<file path="src/rtl/series_adder_stream_if.sv">
// ----------------------------------------------------------------------------
// series_adder_stream_if
// Bundles the two handshaked streams of the series adder:
//   input stream  : data_i / data_vld / data_rdy        (header + operands)
//   output stream : result_o / result_vld / result_rdy  (sum beats)
//                   result_first / result_last / result_ovf (beat sideband)
// master : the side that feeds operands and consumes result beats
// slave  : the adder itself
// ----------------------------------------------------------------------------
interface series_adder_stream_if #(
    parameter int DATA_W = 32,
    parameter int OUT_W  = 32
);
    logic [DATA_W-1:0] data_i;
    logic              data_vld;
    logic              data_rdy;
    logic [OUT_W-1:0]  result_o;
    logic              result_vld;
    logic              result_rdy;
    logic              result_first;
    logic              result_last;
    logic              result_ovf;

    modport master (
        output data_i, data_vld, result_rdy,
        input  data_rdy, result_o, result_vld, result_first, result_last, result_ovf
    );

    modport slave (
        input  data_i, data_vld, result_rdy,
        output data_rdy, result_o, result_vld, result_first, result_last, result_ovf
    );
endinterface

</file>
<file path="src/rtl/series_adder_stream.sv">
// ----------------------------------------------------------------------------
// series_adder_stream
// Takes a packet (header word holding operand count N in its low CNT_W bits,
// then N operands) and accumulates the operands into a SUM_W-bit sum with
// sticky overflow detection. The sum leaves as NBEATS = ceil(SUM_W/OUT_W)
// beats, least-significant beat first, with backpressure honoured.
//
// Ports:
//   clk          system clock
//   rst_p        synchronous active-high reset (discards any partial packet)
//   bus          slave side of series_adder_stream_if (input + result streams)
//   module_idle  high while waiting for a header
// ----------------------------------------------------------------------------
module series_adder_stream #(
    parameter int DATA_W = 32,
    parameter int CNT_W  = 16,
    parameter int SUM_W  = 48,
    parameter int OUT_W  = 32,
    parameter int SIGNED = 0
) (
    input  logic                   clk,
    input  logic                   rst_p,
    series_adder_stream_if.slave   bus,
    output logic                   module_idle
);
    localparam int            NBEATS    = (SUM_W + OUT_W - 1) / OUT_W;
    localparam int            PAD_W     = NBEATS * OUT_W;
    localparam int            BW        = (NBEATS > 1) ? $clog2(NBEATS) : 1;
    localparam logic [BW-1:0] LAST_BEAT = BW'(NBEATS - 1);
    localparam logic          ONE_BEAT  = (NBEATS == 1);
    localparam logic          IS_SIGNED = (SIGNED != 0);

    typedef enum logic [1:0] {
        S_IDLE = 2'd0,
        S_ACC  = 2'd1,
        S_OUT  = 2'd2
    } state_t;

    state_t             state_r, state_nx_s;
    logic [SUM_W-1:0]   acc_r, acc_nx_s;
    logic [CNT_W-1:0]   cnt_r, cnt_nx_s;
    logic               ovf_r, ovf_nx_s;
    logic [BW-1:0]      beat_r, beat_nx_s;
    logic [OUT_W-1:0]   res_r, res_nx_s;
    logic               res_vld_r, res_vld_nx_s;
    logic               res_first_r, res_first_nx_s;
    logic               res_last_r, res_last_nx_s;
    logic               res_ovf_r, res_ovf_nx_s;

    logic [SUM_W-1:0]   ext_s;
    logic [SUM_W:0]     wide_sum_s;
    logic [SUM_W-1:0]   sum_s;
    logic               add_ovf_s;

    // Widen an input word to SUM_W bits, zero- or sign-filled by mode.
    function automatic logic [SUM_W-1:0] extend_operand(input logic [DATA_W-1:0] w);
        logic                    fill;
        logic [SUM_W+DATA_W-1:0] wide;
        fill = IS_SIGNED & w[DATA_W-1];
        wide = {{SUM_W{fill}}, w};
        return wide[SUM_W-1:0];
    endfunction

    // Select beat idx of the sum; bits above SUM_W in the top beat carry the fill.
    function automatic logic [OUT_W-1:0] beat_of(input logic [SUM_W-1:0] a,
                                                 input logic [BW-1:0]    idx);
        logic                   fill;
        logic [PAD_W+SUM_W-1:0] wide;
        fill = IS_SIGNED & a[SUM_W-1];
        wide = {{PAD_W{fill}}, a};
        return wide[int'(idx)*OUT_W +: OUT_W];
    endfunction

    // Handshake readiness is a pure function of state.
    assign bus.data_rdy     = (state_r != S_OUT);
    assign module_idle      = (state_r == S_IDLE);
    assign bus.result_o     = res_r;
    assign bus.result_vld   = res_vld_r;
    assign bus.result_first = res_first_r;
    assign bus.result_last  = res_last_r;
    assign bus.result_ovf   = res_ovf_r;

    // Add the current input word to the accumulator and flag overflow of this step.
    always_comb begin
        ext_s      = extend_operand(bus.data_i);
        wide_sum_s = {1'b0, acc_r} + {1'b0, ext_s};
        sum_s      = wide_sum_s[SUM_W-1:0];
        if (IS_SIGNED) begin
            // Like-signed addends producing an opposite-signed result.
            add_ovf_s = (acc_r[SUM_W-1] == ext_s[SUM_W-1]) &&
                        (sum_s[SUM_W-1] != acc_r[SUM_W-1]);
        end else begin
            add_ovf_s = wide_sum_s[SUM_W];
        end
    end

    // Next-state and next-output decode; output registers are loaded with the
    // beat that will be presented in the following cycle.
    always_comb begin
        state_nx_s     = state_r;
        acc_nx_s       = acc_r;
        cnt_nx_s       = cnt_r;
        ovf_nx_s       = ovf_r;
        beat_nx_s      = beat_r;
        res_nx_s       = res_r;
        res_vld_nx_s   = res_vld_r;
        res_first_nx_s = res_first_r;
        res_last_nx_s  = res_last_r;
        res_ovf_nx_s   = res_ovf_r;

        case (state_r)
            S_IDLE: begin
                if (bus.data_vld) begin
                    cnt_nx_s = bus.data_i[CNT_W-1:0];
                    acc_nx_s = '0;
                    ovf_nx_s = 1'b0;
                    if (bus.data_i[CNT_W-1:0] == '0) begin
                        // Empty packet: present an all-zero sum right away.
                        state_nx_s     = S_OUT;
                        beat_nx_s      = '0;
                        res_nx_s       = '0;
                        res_vld_nx_s   = 1'b1;
                        res_first_nx_s = 1'b1;
                        res_last_nx_s  = ONE_BEAT;
                        res_ovf_nx_s   = 1'b0;
                    end else begin
                        state_nx_s = S_ACC;
                    end
                end else begin
                    state_nx_s = S_IDLE;
                end
            end

            S_ACC: begin
                if (bus.data_vld) begin
                    acc_nx_s = sum_s;
                    ovf_nx_s = ovf_r | add_ovf_s;
                    cnt_nx_s = cnt_r - CNT_W'(1);
                    if (cnt_r == CNT_W'(1)) begin
                        state_nx_s     = S_OUT;
                        beat_nx_s      = '0;
                        res_nx_s       = beat_of(sum_s, BW'(0));
                        res_vld_nx_s   = 1'b1;
                        res_first_nx_s = 1'b1;
                        res_last_nx_s  = ONE_BEAT;
                        res_ovf_nx_s   = ovf_r | add_ovf_s;
                    end else begin
                        state_nx_s = S_ACC;
                    end
                end else begin
                    state_nx_s = S_ACC;
                end
            end

            S_OUT: begin
                if (bus.result_rdy) begin
                    if (beat_r == LAST_BEAT) begin
                        state_nx_s     = S_IDLE;
                        beat_nx_s      = '0;
                        res_nx_s       = '0;
                        res_vld_nx_s   = 1'b0;
                        res_first_nx_s = 1'b0;
                        res_last_nx_s  = 1'b0;
                        res_ovf_nx_s   = 1'b0;
                    end else begin
                        beat_nx_s      = beat_r + BW'(1);
                        res_nx_s       = beat_of(acc_r, beat_r + BW'(1));
                        res_first_nx_s = 1'b0;
                        res_last_nx_s  = ((beat_r + BW'(1)) == LAST_BEAT);
                    end
                end else begin
                    // Backpressure: everything presented stays put.
                    state_nx_s = S_OUT;
                end
            end

            default: begin
                state_nx_s     = S_IDLE;
                beat_nx_s      = '0;
                res_nx_s       = '0;
                res_vld_nx_s   = 1'b0;
                res_first_nx_s = 1'b0;
                res_last_nx_s  = 1'b0;
                res_ovf_nx_s   = 1'b0;
            end
        endcase
    end

    // State, datapath and output registers with synchronous reset.
    always_ff @(posedge clk) begin
        if (rst_p) begin
            state_r     <= S_IDLE;
            acc_r       <= '0;
            cnt_r       <= '0;
            ovf_r       <= 1'b0;
            beat_r      <= '0;
            res_r       <= '0;
            res_vld_r   <= 1'b0;
            res_first_r <= 1'b0;
            res_last_r  <= 1'b0;
            res_ovf_r   <= 1'b0;
        end else begin
            state_r     <= state_nx_s;
            acc_r       <= acc_nx_s;
            cnt_r       <= cnt_nx_s;
            ovf_r       <= ovf_nx_s;
            beat_r      <= beat_nx_s;
            res_r       <= res_nx_s;
            res_vld_r   <= res_vld_nx_s;
            res_first_r <= res_first_nx_s;
            res_last_r  <= res_last_nx_s;
            res_ovf_r   <= res_ovf_nx_s;
        end
    end
endmodule

</file>
<file path="src/flat_wrapper.sv">
// flat-port wrapper written by rule: the top's interface ports become plain ports
module series_adder_stream_flat 
#(
    parameter int DATA_W = 32,
    parameter int CNT_W  = 16,
    parameter int SUM_W  = 48,
    parameter int OUT_W  = 32,
    parameter int SIGNED = 0
)
  (clk, rst_p, module_idle, bus_data_i, bus_data_vld, bus_result_rdy, bus_data_rdy, bus_result_o, bus_result_vld, bus_result_first, bus_result_last, bus_result_ovf);
  series_adder_stream_if #(.DATA_W(DATA_W), .OUT_W(OUT_W)) bus_i ();
  input  logic clk;
  input  logic rst_p;
  output logic module_idle;
  input wire logic [$bits(bus_i.data_i)-1:0] bus_data_i;
  input wire logic [$bits(bus_i.data_vld)-1:0] bus_data_vld;
  input wire logic [$bits(bus_i.result_rdy)-1:0] bus_result_rdy;
  output wire logic [$bits(bus_i.data_rdy)-1:0] bus_data_rdy;
  output wire logic [$bits(bus_i.result_o)-1:0] bus_result_o;
  output wire logic [$bits(bus_i.result_vld)-1:0] bus_result_vld;
  output wire logic [$bits(bus_i.result_first)-1:0] bus_result_first;
  output wire logic [$bits(bus_i.result_last)-1:0] bus_result_last;
  output wire logic [$bits(bus_i.result_ovf)-1:0] bus_result_ovf;
  assign bus_i.data_i = bus_data_i;
  assign bus_i.data_vld = bus_data_vld;
  assign bus_i.result_rdy = bus_result_rdy;
  assign bus_data_rdy = bus_i.data_rdy;
  assign bus_result_o = bus_i.result_o;
  assign bus_result_vld = bus_i.result_vld;
  assign bus_result_first = bus_i.result_first;
  assign bus_result_last = bus_i.result_last;
  assign bus_result_ovf = bus_i.result_ovf;
  series_adder_stream #(.DATA_W(DATA_W), .CNT_W(CNT_W), .SUM_W(SUM_W), .OUT_W(OUT_W), .SIGNED(SIGNED)) u_core (.clk(clk), .rst_p(rst_p), .bus(bus_i), .module_idle(module_idle));
endmodule
</file>
<file path="config.mk">
export PLATFORM = ihp-sg13g2
export DESIGN_NAME = series_adder_stream_flat
export DESIGN_NICKNAME = d
export VERILOG_FILES = /design/src/rtl/series_adder_stream_if.sv /design/src/rtl/series_adder_stream.sv /design/src/flat_wrapper.sv
export SDC_FILE = /design/constraint.sdc
export NUM_CORES = 1
export LEC_CHECK = 0
export BUFFER_PORTS_ARGS = -buffer_cell sg13g2_buf_1
export CAP_MARGIN = 10
export CELL_PAD_IN_SITES_DETAIL_PLACEMENT = 1
export CELL_PAD_IN_SITES_GLOBAL_PLACEMENT = 1
export CORE_MARGIN = 17
export CORE_UTILIZATION = 49
export DETAILED_ROUTE_END_ITERATION = 12
export PLACE_DENSITY_LB_ADDON = 0.1
export SLEW_MARGIN = 10
export SYNTH_ARGS = -nofsm -noshare
export SYNTH_HDL_FRONTEND = slang
export SYNTH_SLANG_ARGS = --single-unit
</file>
<file path="constraint.sdc">
create_clock -name clk -period 5.3 [get_ports clk]
set_input_delay 0.265 -clock clk [delete_from_list [all_inputs] [get_ports clk]]
set_output_delay 0.265 -clock clk [all_outputs]
set_load 0.05 [all_outputs]
</file>
==> run_results.csv, run 1 <==
group,metric,value,unit
floorplan,design.portCount,74,
pwr,power.density_cell_area,136,nW/um^2
worst_setup_path,worst-endpoint-arrival,2.77,ns
cells_and_area,nets,1123,
yosys,synth-seq-cells,103,
worst_setup_path,crit_family,"compound AO/OA/AOI/OAI gates",
pwr,peakVddDrop,2750,uV
status,status,"finished with violations",
pwr,power.leakage,644,nW
yosys,synth_area_per_cell,14.0,um^2
clocking,h-tree-depth,4,
floorplan,total_core_area,25700,um^2
yosys,synthSimpleGateAreaFrac,0.244,
routing,wirelength,29900,um
clocking,cts_setup_buffers,0,
grt,metal2_usage_grt,0.258,
worst_setup_path,slowest_stage,"a221oi_1",
worst_setup_path,crit_chain,"nor2_2 -> a221oi_1 -> nand2_2 -> a221oi_1 -> a21o_1 -> a21o_2 -> a221oi_1 -> nor4_2 -> or2_1 -> buf_1 -> nand3_1 -> a21o_1 -> a21o_1",
cells_and_area,synthToLayoutAreaGrowth,12.7,%
yosys,yosys.cell_types.count,37,
yosys,synth.cell_area,12900,um^2
timing,worstMarginPinSlew,0.442,ns
floorplan,floorplan.die.width,196,um
placed_design,detailedPlacementHpwl,24200,um
grt,grt_overflow_total,0,
routing,route.detailed.wl_per_inst,27.4,um
status,failing_checks,"fanout limit",
grt,antenna_found_initial,0,
worst_setup_path,cp_required,5.49,ns
cells_and_area,area.sequential,5050,um^2
routing,vias,6739,
placed_design,routabilityCongestion,0.497,
yosys,synth.yosys.seq_area_share,0.390,
job,maxCapViolCount,0,
timing,setup_repair_after_global_routing_missed_its_margin,"no",
cells_and_area,commonest_non_fill_non_tap_cell_in_the_layout,"buf_1",
grt,maximum_number_of_pins_on_one_net_before_global_route_repair,17,
cells_and_area,commonest_cells_after_routing_fill_and_taps_aside,"129 x buf_1, 121 x nor2_1, 103 x dfrbpq_1, 103 x tiehi, 90 x a21oi_1",
clocking,clockBufferDepth,2,
grt,grt_util_all_layers,0.106,
timing,achievable-frequency,387,MHz
grt,grt_first_pass_wirelength,47400,um
worst_setup_path,regToRegSetupSlack,2.72,ns
routing,number_of_drc_violations_after_detailed_routing_iteration_0,331,
worst_setup_path,worstPathMaxFanout,7,
worst_setup_path,worst_path_largest_cell_delay,0.32,ns
timing,finalHoldViolations,0,
floorplan,n_tap_cell,0,
floorplan,starting_utilization_of_the_core_area,0.504,
worst_setup_path,category_of_the_worst_setup_path_capture_point,"flop",
min_path,hp-class,"input port to flop",
placed_design,place_worst_setup_slack,2.57,ns
grt,via_count_of_the_first_global_routing_pass,7123,
floorplan,floorplan.die_area,38600,um^2
timing,fanout_violations,1,
clocking,cts.clk_slew.worst_paths,0.03,ns
clocking,cts.repair.resized,0,
yosys,synth_comb_area_leader,"simple AND/OR/NAND/NOR gates",
clocking,tritoncts,"done",
grt,grt_util_metal3,0.174,
worst_setup_path,critical_path.startpoint_type,"flop",
timing,post-route-min-period,2.58,ns
placed_design,port_buffers,73,
clocking,cts_hold_repair.buffers,0,
routing,ant_nets,0,
routing,detail_route.vias_per_cell,6.16,
yosys,synthCells,926,
grt,grt-busiest-layer,"Metal2",
timing,timing.final.ws_setup,2.72,ns
clocking,cts_inserted_buffers,17,
cells_and_area,num-fill-cells,1834,
yosys,synth-xor-area-share,0.0898,
yosys,yosysWarnings,1,
yosys,synth_compound_area_frac,0.187,
clocking,worst_skew_pair.late_latency,0.32,ns
worst_setup_path,crit_buf_inv,1,
timing,timing.final.setup_violations,0,
yosys,fraction_of_synthesized_area_in_multiplexers,0.00982,
worst_setup_path,critPathKind,"flop to flop",
timing,setup_total_negative_slack,0,ns
clocking,cts-root-buf,"buf_8",
clocking,cts.sink_count,103,
timing,timing.slew.headroom,0.824,
timing,report.final.slew_viol_count,0,
routing,drt-pass1-iter-count,5,
cells_and_area,multiInputGateArea,6860,um^2
routing,post-route-drc-count,0,
timing,worst_hold_margin,0.198,ns
cells_and_area,fraction_of_layout_cells_with_a_size_suffix_above_1,0.0256,
cells_and_area,antenna-diode-count,0,
floorplan,row_count,42,
timing,final.period_utilization,0.487,
floorplan,die_height,196,um
timing,clock_skew,0.0275,ns
grt,grtUsagemetal4,0,
==> stage by stage <==
stage	power [mW]	cell area, um^2	utilization	cells
3_3_place_gp	1.29	13800	0.537	1068
5_1_grt	2.05	14600	0.568	1094
3_5_place_dp	1.29	13800	0.537	1068
4_1_cts	1.99	14600	0.568	1094
2_1_floorplan	1.24	13700	-	1028
6_report	1.98	14600	0.568	1094
==> state kept, by name, indices dropped and copies added (netlist names), 2 cells and up <==
| signal | cells |
|---|---|
| u_core.cnt_r | 16 |
| u_core.state_r | 2 |
| u_core.acc_r | 48 |
| u_core.bus.result_o | 32 |
==> cell type report <==
| class | instances | share of cell area |
|---|---|---|
| flip-flops and latches | 103 | 0.346 |
| repair buffers | 129 | 0.0642 |
| clock buffers | 17 | 0.0514 |
| inverters | 36 | 0.0134 |
| multi-input cells | 697 | 0.470 |
| clock inverters | 9 | 0.00336 |
| tie cells | 103 | 0.0513 |
==> path summary, 6_finish.rpt <==
path / start / endpoint / cells past startpoint
setup / recovery: u_core.acc_r[5] / u_core.acc_r[34] / 13
hold / removal: rst_p / u_core.bus.result_o[31] / 2
hold reg to reg: u_core.bus.result_o[22] / u_core.bus.result_o[22] / 2
setup reg to reg: u_core.acc_r[5] / u_core.acc_r[34] / 13
==> kinds of logic (layout without fill, tap and decap cells) <==
kind of cell              Yosys count  after routing
buffers and inverters             125            191
DFF                               103            103
other                               1            103
and+or+nand+nor                   369            369
xor gates and xnor gates           80             80
AOI/OAI and AO/OA                 241            241
muxes                               7              7
==> synthesized netlist by cell type <==
cell | instances | area share
nand2_2 | 2 | 0.0017
nand4_1 | 11 | 0.0093
or2_2 | 1 | 0.00084
nor2_2 | 3 | 0.0025
nor2_1 | 121 | 0.068
a21oi_2 | 1 | 0.0011
and2_1 | 20 | 0.014
a22oi_1 | 43 | 0.036
a21o_2 | 1 | 0.0011
mux2_1 | 7 | 0.0098
nor3_2 | 2 | 0.0025
dfrbpq_1 | 103 | 0.39
and4_1 | 5 | 0.0056
nor3_1 | 36 | 0.025
buf_4 | 10 | 0.011
nand3_1 | 30 | 0.021
inv_1 | 36 | 0.015
a21oi_1 | 90 | 0.063
or4_1 | 1 | 0.0011
a21o_1 | 12 | 0.012
buf_8 | 6 | 0.011
buf_1 | 67 | 0.038
or2_1 | 12 | 0.0084
nand2_1 | 79 | 0.044
xor2_1 | 35 | 0.039
nor4_2 | 1 | 0.0017
xnor2_1 | 45 | 0.050
nor2b_1 | 7 | 0.0049
and3_1 | 3 | 0.0029
nand2b_1 | 11 | 0.0077
a221oi_1 | 19 | 0.021
nor4_1 | 12 | 0.010
nand3b_1 | 7 | 0.0069
tiehi | 1 | 0.00056
o21ai_1 | 75 | 0.053
or3_1 | 5 | 0.0049
buf_2 | 6 | 0.0042
==> power by group <==
group	internal, mW	switching (mW)
Combinational	0.0626	0.130
Clock	0.458	0.240
Sequential	1.08	0.0150
Total	1.60	0.385
==> worst reg2reg max path, stage by stage (launching register included) <==
cell	delay, ns
dfrbpq_1	0.25
nor2_2	0.08
a221oi_1	0.26
nand2_2	0.11
a221oi_1	0.32
a21o_1	0.29
a21o_2	0.18
a221oi_1	0.12
nor4_2	0.17
or2_1	0.14
buf_1	0.14
nand3_1	0.13
a21o_1	0.14
a21o_1	0.11
==> layer usage <==
layer | vias up | wire, um
Metal1 | 3487 | -
Metal2 | 3148 | 15400
Metal3 | 104 | 13800
Metal4 | 0 | 778
Metal5 | - | 0
Power figures use the tool's default switching activity.
==> inputs of run 2 (changes only) <==
--- a/config.mk
+++ b/config.mk
@@ -10,7 +10,7 @@
 export CELL_PAD_IN_SITES_DETAIL_PLACEMENT = 1
 export CELL_PAD_IN_SITES_GLOBAL_PLACEMENT = 1
 export CORE_MARGIN = 17
-export CORE_UTILIZATION = 49
+export CORE_UTILIZATION = 43
 export DETAILED_ROUTE_END_ITERATION = 12
 export PLACE_DENSITY_LB_ADDON = 0.1
 export SLEW_MARGIN = 10
==> constraint.sdc (replaced) <==
create_clock -name clk -period 2.1 [get_ports clk]
set_input_delay 0.105 -clock clk [delete_from_list [all_inputs] [get_ports clk]]
set_output_delay 0.105 -clock clk [all_outputs]
set_load 0.05 [all_outputs]
==> run 2 against run 1 <==
Maximum frequency increased by 20%. Highest routed layer unchanged. Register-to-register slack got worse by 2.8 ns. Non-clock buffer count increased by 105. First-iteration DRC count increased by 8.8%. Clock-buffer cell count unchanged. Design area increased by 7.1%. Sequential cell count unchanged. The run ends with fanout limit, setup timing unresolved. Critical path depth increased by 2. Clock power increased to 2.5 times the previous value. Largest cell class unchanged. Total power increased to 2.5 times the previous value. Final cell count increased by 9.6%. Routed wire length increased by 6.6%.
==> run_results.csv, run 2 (same netlist as run 1, synthesis figures left out) <==
group,metric,value,unit
timing,final.period_utilization,1.03,
floorplan,total_core_area,29400,um^2
timing,worstMarginPinSlew,0.489,ns
floorplan,die_height,207,um
worst_setup_path,setup.worst_path.start,"u_core.acc_r[11]",
status,failing_checks,"fanout limit, setup timing",
routing,wirelength,31900,um
timing,timing.slew.headroom,0.805,
job,maxCapViolCount,0,
pwr,clkPwrFrac,0.349,
routing,number_of_drc_violations_after_detailed_routing_iteration_0,360,
timing,finalHoldViolations,0,
pwr,peakVddDrop,7510,uV
routing,drt-pass1-iter-count,4,
routing,post-route-drc-count,0,
clocking,cts.sink_count,103,
pwr,p_seq_frac,0.545,
worst_setup_path,critPathKind,"flop to flop",
timing,clock_skew,0.00249,ns
cells_and_area,synthToLayoutAreaGrowth,20.7,%
worst_setup_path,cp_required,2.28,ns
grt,maximum_number_of_pins_on_one_net_before_global_route_repair,17,
grt,antenna_found_initial,0,
pwr,power.leakage,803,nW
placed_design,dpl_cell_area,14400,um^2
floorplan,floorplan.die_area,43000,um^2
timing,achievable-frequency,463,MHz
min_path,hp-class,"input port to flop",
clocking,tritoncts,"done",
cells_and_area,final_area,15600,um^2
floorplan,starting_utilization_of_the_core_area,0.440,
cells_and_area,antenna-diode-count,0,
pwr,power.density_cell_area,323,nW/um^2
routing,vias,7001,
placed_design,port_buffers,73,
placed_design,detailedPlacementHpwl,25100,um
cells_and_area,fraction_of_layout_cells_with_a_size_suffix_above_1,0.0717,
timing,post-route-min-period,2.16,ns
worst_setup_path,category_of_the_worst_setup_path_capture_point,"flop",
routing,ant_nets,0,
cells_and_area,commonest_non_fill_non_tap_cell_in_the_layout,"buf_1",
cells_and_area,largest_register_ff_count,48,
timing,timing.final.ws_setup,-0.0576,ns
floorplan,row_count,45,
grt,via_count_of_the_first_global_routing_pass,7328,
routing,route.detailed.wl_per_inst,26.6,um
pwr,fin_total_pwr,5.05,mW
floorplan,n_tap_cell,0,
min_path,hold_path_startpoint,"rst_p",
timing,setup_repair_after_global_routing_missed_its_margin,"yes",
floorplan,floorplan.die.width,207,um
floorplan,design.portCount,74,
clocking,cts.clk_slew.worst_paths,0.03,ns
clocking,cts_hold_repair.buffers,0,
worst_setup_path,rr_startpoint,"u_core.acc_r[11]",
clocking,cts-root-buf,"buf_8",
clocking,h-tree-depth,4,
timing,timing.final.setup_violations,11,
pwr,power.switching_fraction,0.195,
pwr,p_comb_frac,0.106,
cells_and_area,nets,1228,
cells_and_area,commonest_cells_after_routing_fill_and_taps_aside,"209 x buf_1, 111 x nor2_1, 103 x tiehi",
clocking,worst_skew_pair.late_latency,0.30,ns
clocking,clockBufferDepth,2,
placed_design,place_worst_setup_slack,-0.0884,ns
placed_design,routabilityCongestion,0.483,
worst_setup_path,worstPathMaxFanout,5,
status,status,"finished with violations",
timing,report.final.slew_viol_count,0,
worst_setup_path,worst-endpoint-arrival,2.34,ns
pwr,power_spent_charging_and_discharging_nets,0.986,mW
cells_and_area,regMostFlops,"u_core.acc_r",
timing,fanout_violations,1,
clocking,cts_inserted_buffers,17,
grt,grt_util_all_layers,0.0999,
routing,detail_route.vias_per_cell,5.84,
worst_setup_path,critical_path.startpoint_type,"flop",
grt,grt_first_pass_wirelength,49600,um
grt,grt_overflow_total,0,
pwr,internal-power,4.06,mW
## run 2: final timing paths
path	to	slack, ns	cells after the start
max reg2reg	u_core.acc_r[30]	-0.06	15
min reg2reg	u_core.bus.result_o[30]	0.29	2
min	u_core.acc_r[39]	0.06	2
max	u_core.acc_r[30]	-0.06	15
## run 2: worst max-delay path, cell delays in order (launching register included)
cell and delay (ns):
dfrbpq_1 0.17, or2_1 0.10, a221oi_1 0.21, o21ai_1 0.12, a221oi_1 0.18, a22oi_1 0.17
a21o_2 0.19, a221oi_1 0.15, buf_2 0.12, buf_2 0.08, nor3_2 0.04, buf_8 0.09
a21oi_2 0.10, nand4_1 0.14, and4_1 0.12, a21oi_2 0.05
## run 2: metrics by stage
step            util  instances  hold WS (ns)  setup TNS (ns)
2_1_floorplan      -       1028         0.244         -0.0183
3_3_place_gp   0.489       1147         0.280         -0.0166
4_1_cts        0.522       1181        0.0627          -0.509
3_5_place_dp   0.489       1147         0.282          -0.568
6_report       0.531       1199        0.0613          -0.291
5_1_grt        0.531       1199         0.100           -5.50
## run 2: area by class of cell
type                    count  area [um^2]
clock buffers              17          749
clock inverters             9         49.0
fillers                  2166        13800
inverters                  36          196
multi-input cells         697         7000
flip-flops and latches    103         5050
tie cells                 103          748
repair buffers            234         1820
## run 2: power groups by stage
stage          combinational [mW]  sequential [mW]  clock, mW
2_1_floorplan               0.372             2.77          0
3_3_place_gp                0.504             2.78          0
3_5_place_dp                0.510             2.78          0
4_1_cts                     0.517             2.75       1.80
5_1_grt                     0.601             2.76       1.88
6_report                    0.536             2.75       1.76
## run 2: what timing repair did
item / CTS / global route
gates resized for setup: 18 / 32
pin swaps: 23 / 64
setup buffers: 9 / 20
setup endpoints to repair: 21 / 52
cloned: 0 / 0
## run 2: per-layer routing
layer   up-vias  routed length (um)  track usage
Metal4        0                 955      0.00113
Metal5        -                   0            0
Metal1     3687                   -            -
Metal3       98               14000        0.157
Metal2     3216               16900        0.251
==> inputs of run 3 (changes only) <==
--- a/config.mk
+++ b/config.mk
@@ -5,12 +5,13 @@
 export SDC_FILE = /design/constraint.sdc
 export NUM_CORES = 1
 export LEC_CHECK = 0
+export ABC_AREA = 1
 export BUFFER_PORTS_ARGS = -buffer_cell sg13g2_buf_1
 export CAP_MARGIN = 10
 export CELL_PAD_IN_SITES_DETAIL_PLACEMENT = 1
 export CELL_PAD_IN_SITES_GLOBAL_PLACEMENT = 1
 export CORE_MARGIN = 17
-export CORE_UTILIZATION = 43
+export CORE_UTILIZATION = 41
 export DETAILED_ROUTE_END_ITERATION = 12
 export PLACE_DENSITY_LB_ADDON = 0.1
 export SLEW_MARGIN = 10
==> run 3 against run 2 <==
The flow still finishes with violations (fanout limit, setup timing). Clock power is 3% higher. Sequential cell count did not move. Largest power group unchanged. Area after synthesis decreased by 11%. Global-route usage grew 1.6 points. Clock skew increased by 0.0016 ns. Final cell count up 3.6%. Highest routed layer is now Metal5. Synthesized cell count fell by 4.4%.
==> run_results.csv, run 3 <==
group,metric,value,unit
cells_and_area,nets,1265,
cells_and_area,antenna-diode-count,0,
timing,report.final.slew_viol_count,0,
worst_setup_path,slowest_stage,"dfrbpq_2",
clocking,tritoncts,"done",
status,failing_checks,"fanout limit, setup timing",
floorplan,starting_utilization_of_the_core_area,0.423,
grt,antenna_found_initial,0,
clocking,cts.clk_slew.worst_paths,0.03,ns
yosys,synthCells,885,
worst_setup_path,crit_family,"simple AND/OR/NAND/NOR gates",
timing,clock_skew,0.00411,ns
timing,setup_total_negative_slack,-25.04,ns
cells_and_area,fraction_of_layout_cells_with_a_size_suffix_above_1,0.115,
worst_setup_path,crit_buf_inv,4,
yosys,yosysMostFrequentCell,"a21oi_1",
cells_and_area,largest_register_ff_count,48,
clocking,h-tree-depth,4,
min_path,min_delay_worst_endpoint,"u_core.cnt_r[8]",
routing,ant_nets,0,
pwr,power.density_cell_area,370,nW/um^2
routing,number_of_drc_violations_after_detailed_routing_iteration_0,367,
min_path,min_delay_path_depth,3,
placed_design,port_buffers,73,
timing,timing.slew.headroom,0.824,
timing,final.period_utilization,1.35,
yosys,netlist_top_cells_area,"dfrbpq_1 44%, a21oi_1 13%, o21ai_1 8.6%",
yosys,yosys.cell_types.count,29,
floorplan,floorplan.die_area,40600,um^2
status,status,"finished with violations",
routing,drt-pass1-iter-count,4,
worst_setup_path,r2r.worst_path.cells,32,
worst_setup_path,cp_required,2.28,ns
floorplan,n_tap_cell,0,
worst_setup_path,worst_path_largest_cell_delay,0.20,ns
floorplan,floorplan.die.width,201,um
grt,maximum_number_of_pins_on_one_net_before_global_route_repair,17,
timing,setup_repair_after_global_routing_missed_its_margin,"yes",
grt,grt_overflow_total,0,
min_path,hold_path_startpoint,"bus_data_i[8]",
yosys,yosysWarnings,1,
timing,finalHoldViolations,0,
floorplan,die_height,201,um
yosys,synth.cell_area,11500,um^2
floorplan,row_count,43,
yosys,synth-seq-cells,103,
cells_and_area,regMostFlops,"u_core.acc_r",
clocking,worst_skew_pair.late_latency,0.30,ns
grt,via_count_of_the_first_global_routing_pass,7678,
worst_setup_path,rr_endpoint,"u_core.acc_r[43]",
timing,timing.final.ws_setup,-0.727,ns
clocking,clockBufferDepth,2,
min_path,hp-class,"input port to flop",
yosys,postSynth.topFlopCell,"dfrbpq_1",
worst_setup_path,worst-endpoint-arrival,3.01,ns
clocking,cts.sink_count,103,
timing,fanout_violations,1,
timing,worstMarginPinSlew,0.441,ns
yosys,ys_top_cells_by_count,"161 x a21oi_1, 111 x nand2_1, 109 x o21ai_1",
job,maxCapViolCount,0,
grt,grt_first_pass_wirelength,52500,um
pwr,power.leakage,690,nW
clocking,cts-root-buf,"buf_8",
cells_and_area,finalCoreUtilization,0.556,
cells_and_area,commonest_cells_after_routing_fill_and_taps_aside,"238 x buf_1, 141 x a21oi_1, 111 x inv_1",
yosys,synth.yosys.seq_area_share,0.439,
routing,route.detailed.wl_per_inst,25.9,um
worst_setup_path,cp_common_cell,"nand2_2",
timing,post-route-min-period,2.83,ns
cells_and_area,final_area,15100,um^2
routing,post-route-drc-count,0,
yosys,synth_top_area_frac,0.439,
yosys,synth_area_per_cell,13.0,um^2
placed_design,dpl_cell_area,13400,um^2
routing,wirelength,32200,um
worst_setup_path,critical_path.startpoint_type,"flop",
worst_setup_path,rr_startpoint,"u_core.acc_r[0]",
floorplan,design.portCount,74,
worst_setup_path,regToRegSetupSlack,-0.73,ns
grt,grt_util_all_layers,0.116,
cells_and_area,synthToLayoutAreaGrowth,31.4,%
timing,timing.final.setup_violations,50,
worst_setup_path,worstPathMaxFanout,5,
pwr,peakVddDrop,9240,uV
placed_design,detailedPlacementHpwl,22200,um
worst_setup_path,category_of_the_worst_setup_path_capture_point,"flop",
worst_setup_path,critPathKind,"flop to flop",
cells_and_area,commonest_non_fill_non_tap_cell_in_the_layout,"buf_1",
timing,achievable-frequency,354,MHz
routing,detail_route.vias_per_cell,5.69,
yosys,synth_largest_area_cell,"dfrbpq_1",
clocking,cts_inserted_buffers,17,
placed_design,routabilityCongestion,0.481,
routing,vias,7073,
floorplan,total_core_area,27200,um^2
[run 3: timing repair]
action	4_1_cts	5_1_grt
resized for setup	27	58
hold buffers	0	0
pin swaps	14	24
endpoints found under the setup margin	39	70
setup buffers	143	34
[run 3: tightest hold or removal path, stage by stage]
cell and delay (ns):
buf_1 0.11, a22oi_1 0.09, a21oi_1 0.07
[run 3: cell families (layout without fill, tap and decap cells)]
logic type	Yosys count	count (layout)	share of synthesized area
DFF	103	103	0.439
AOI/OAI and AO/OA	287	287	0.231
xor gates and xnor gates	3	3	0.00379
buffers and inverters	141	396	0.0725
and+or+nand+nor	350	350	0.253
other	1	103	0.000632
[run 3: how the worst max path moves through the flow]
stage | from | endpoint | slack, ns | depth (start not counted)
finish | u_core.acc_r[0] | u_core.acc_r[43] | -0.73 | 32
global route | u_core.acc_r[0] | u_core.acc_r[43] | -0.91 | 32
CTS | u_core.acc_r[0] | u_core.acc_r[43] | -0.32 | 29
detailed placement | u_core.acc_r[1] | u_core.acc_r[43] | -0.38 | 29
global placement | u_core.acc_r[1] | u_core.acc_r[37] | -0.23 | 30
floorplan | u_core.acc_r[0] | u_core.ovf_r | -0.13 | 31
[run 3: metrics by stage]
stage | instances | setup slack (ns) | total power [mW] | hold WS, ns
global placement | 1142 | -0.232 | 3.66 | 0.278
global route | 1242 | -0.911 | 5.81 | 0.120
floorplan | 987 | -0.135 | 3.41 | 0.219
finish | 1242 | -0.727 | 5.58 | 0.115
detailed placement | 1142 | -0.383 | 3.68 | 0.286
CTS | 1314 | -0.317 | 5.58 | 0.100
[run 3: where the power goes]
part | internal [mW] | switching, mW
sequential | 2.82 | 0.0596
combinational | 0.285 | 0.602
clock | 1.19 | 0.633
total | 4.29 | 1.29
[run 3: final cells by class]
type	count	area, um^2
Clock buffer	23	793
Inverter	106	584
Fill cell	2040	12000
Tie cell	103	748
Multi-Input combinational cell	640	5880
Timing Repair Buffer	258	2000
Sequential cell	103	5050
Clock inverter	9	49.0
[run 3: per-layer routing]
metal	vias up	routed length, um	track usage
Metal1	3630	-	-
Metal2	3246	18100	0.310
Metal3	195	12400	0.152
Metal4	2	1640	0.0227
Metal5	-	19	0.0000876
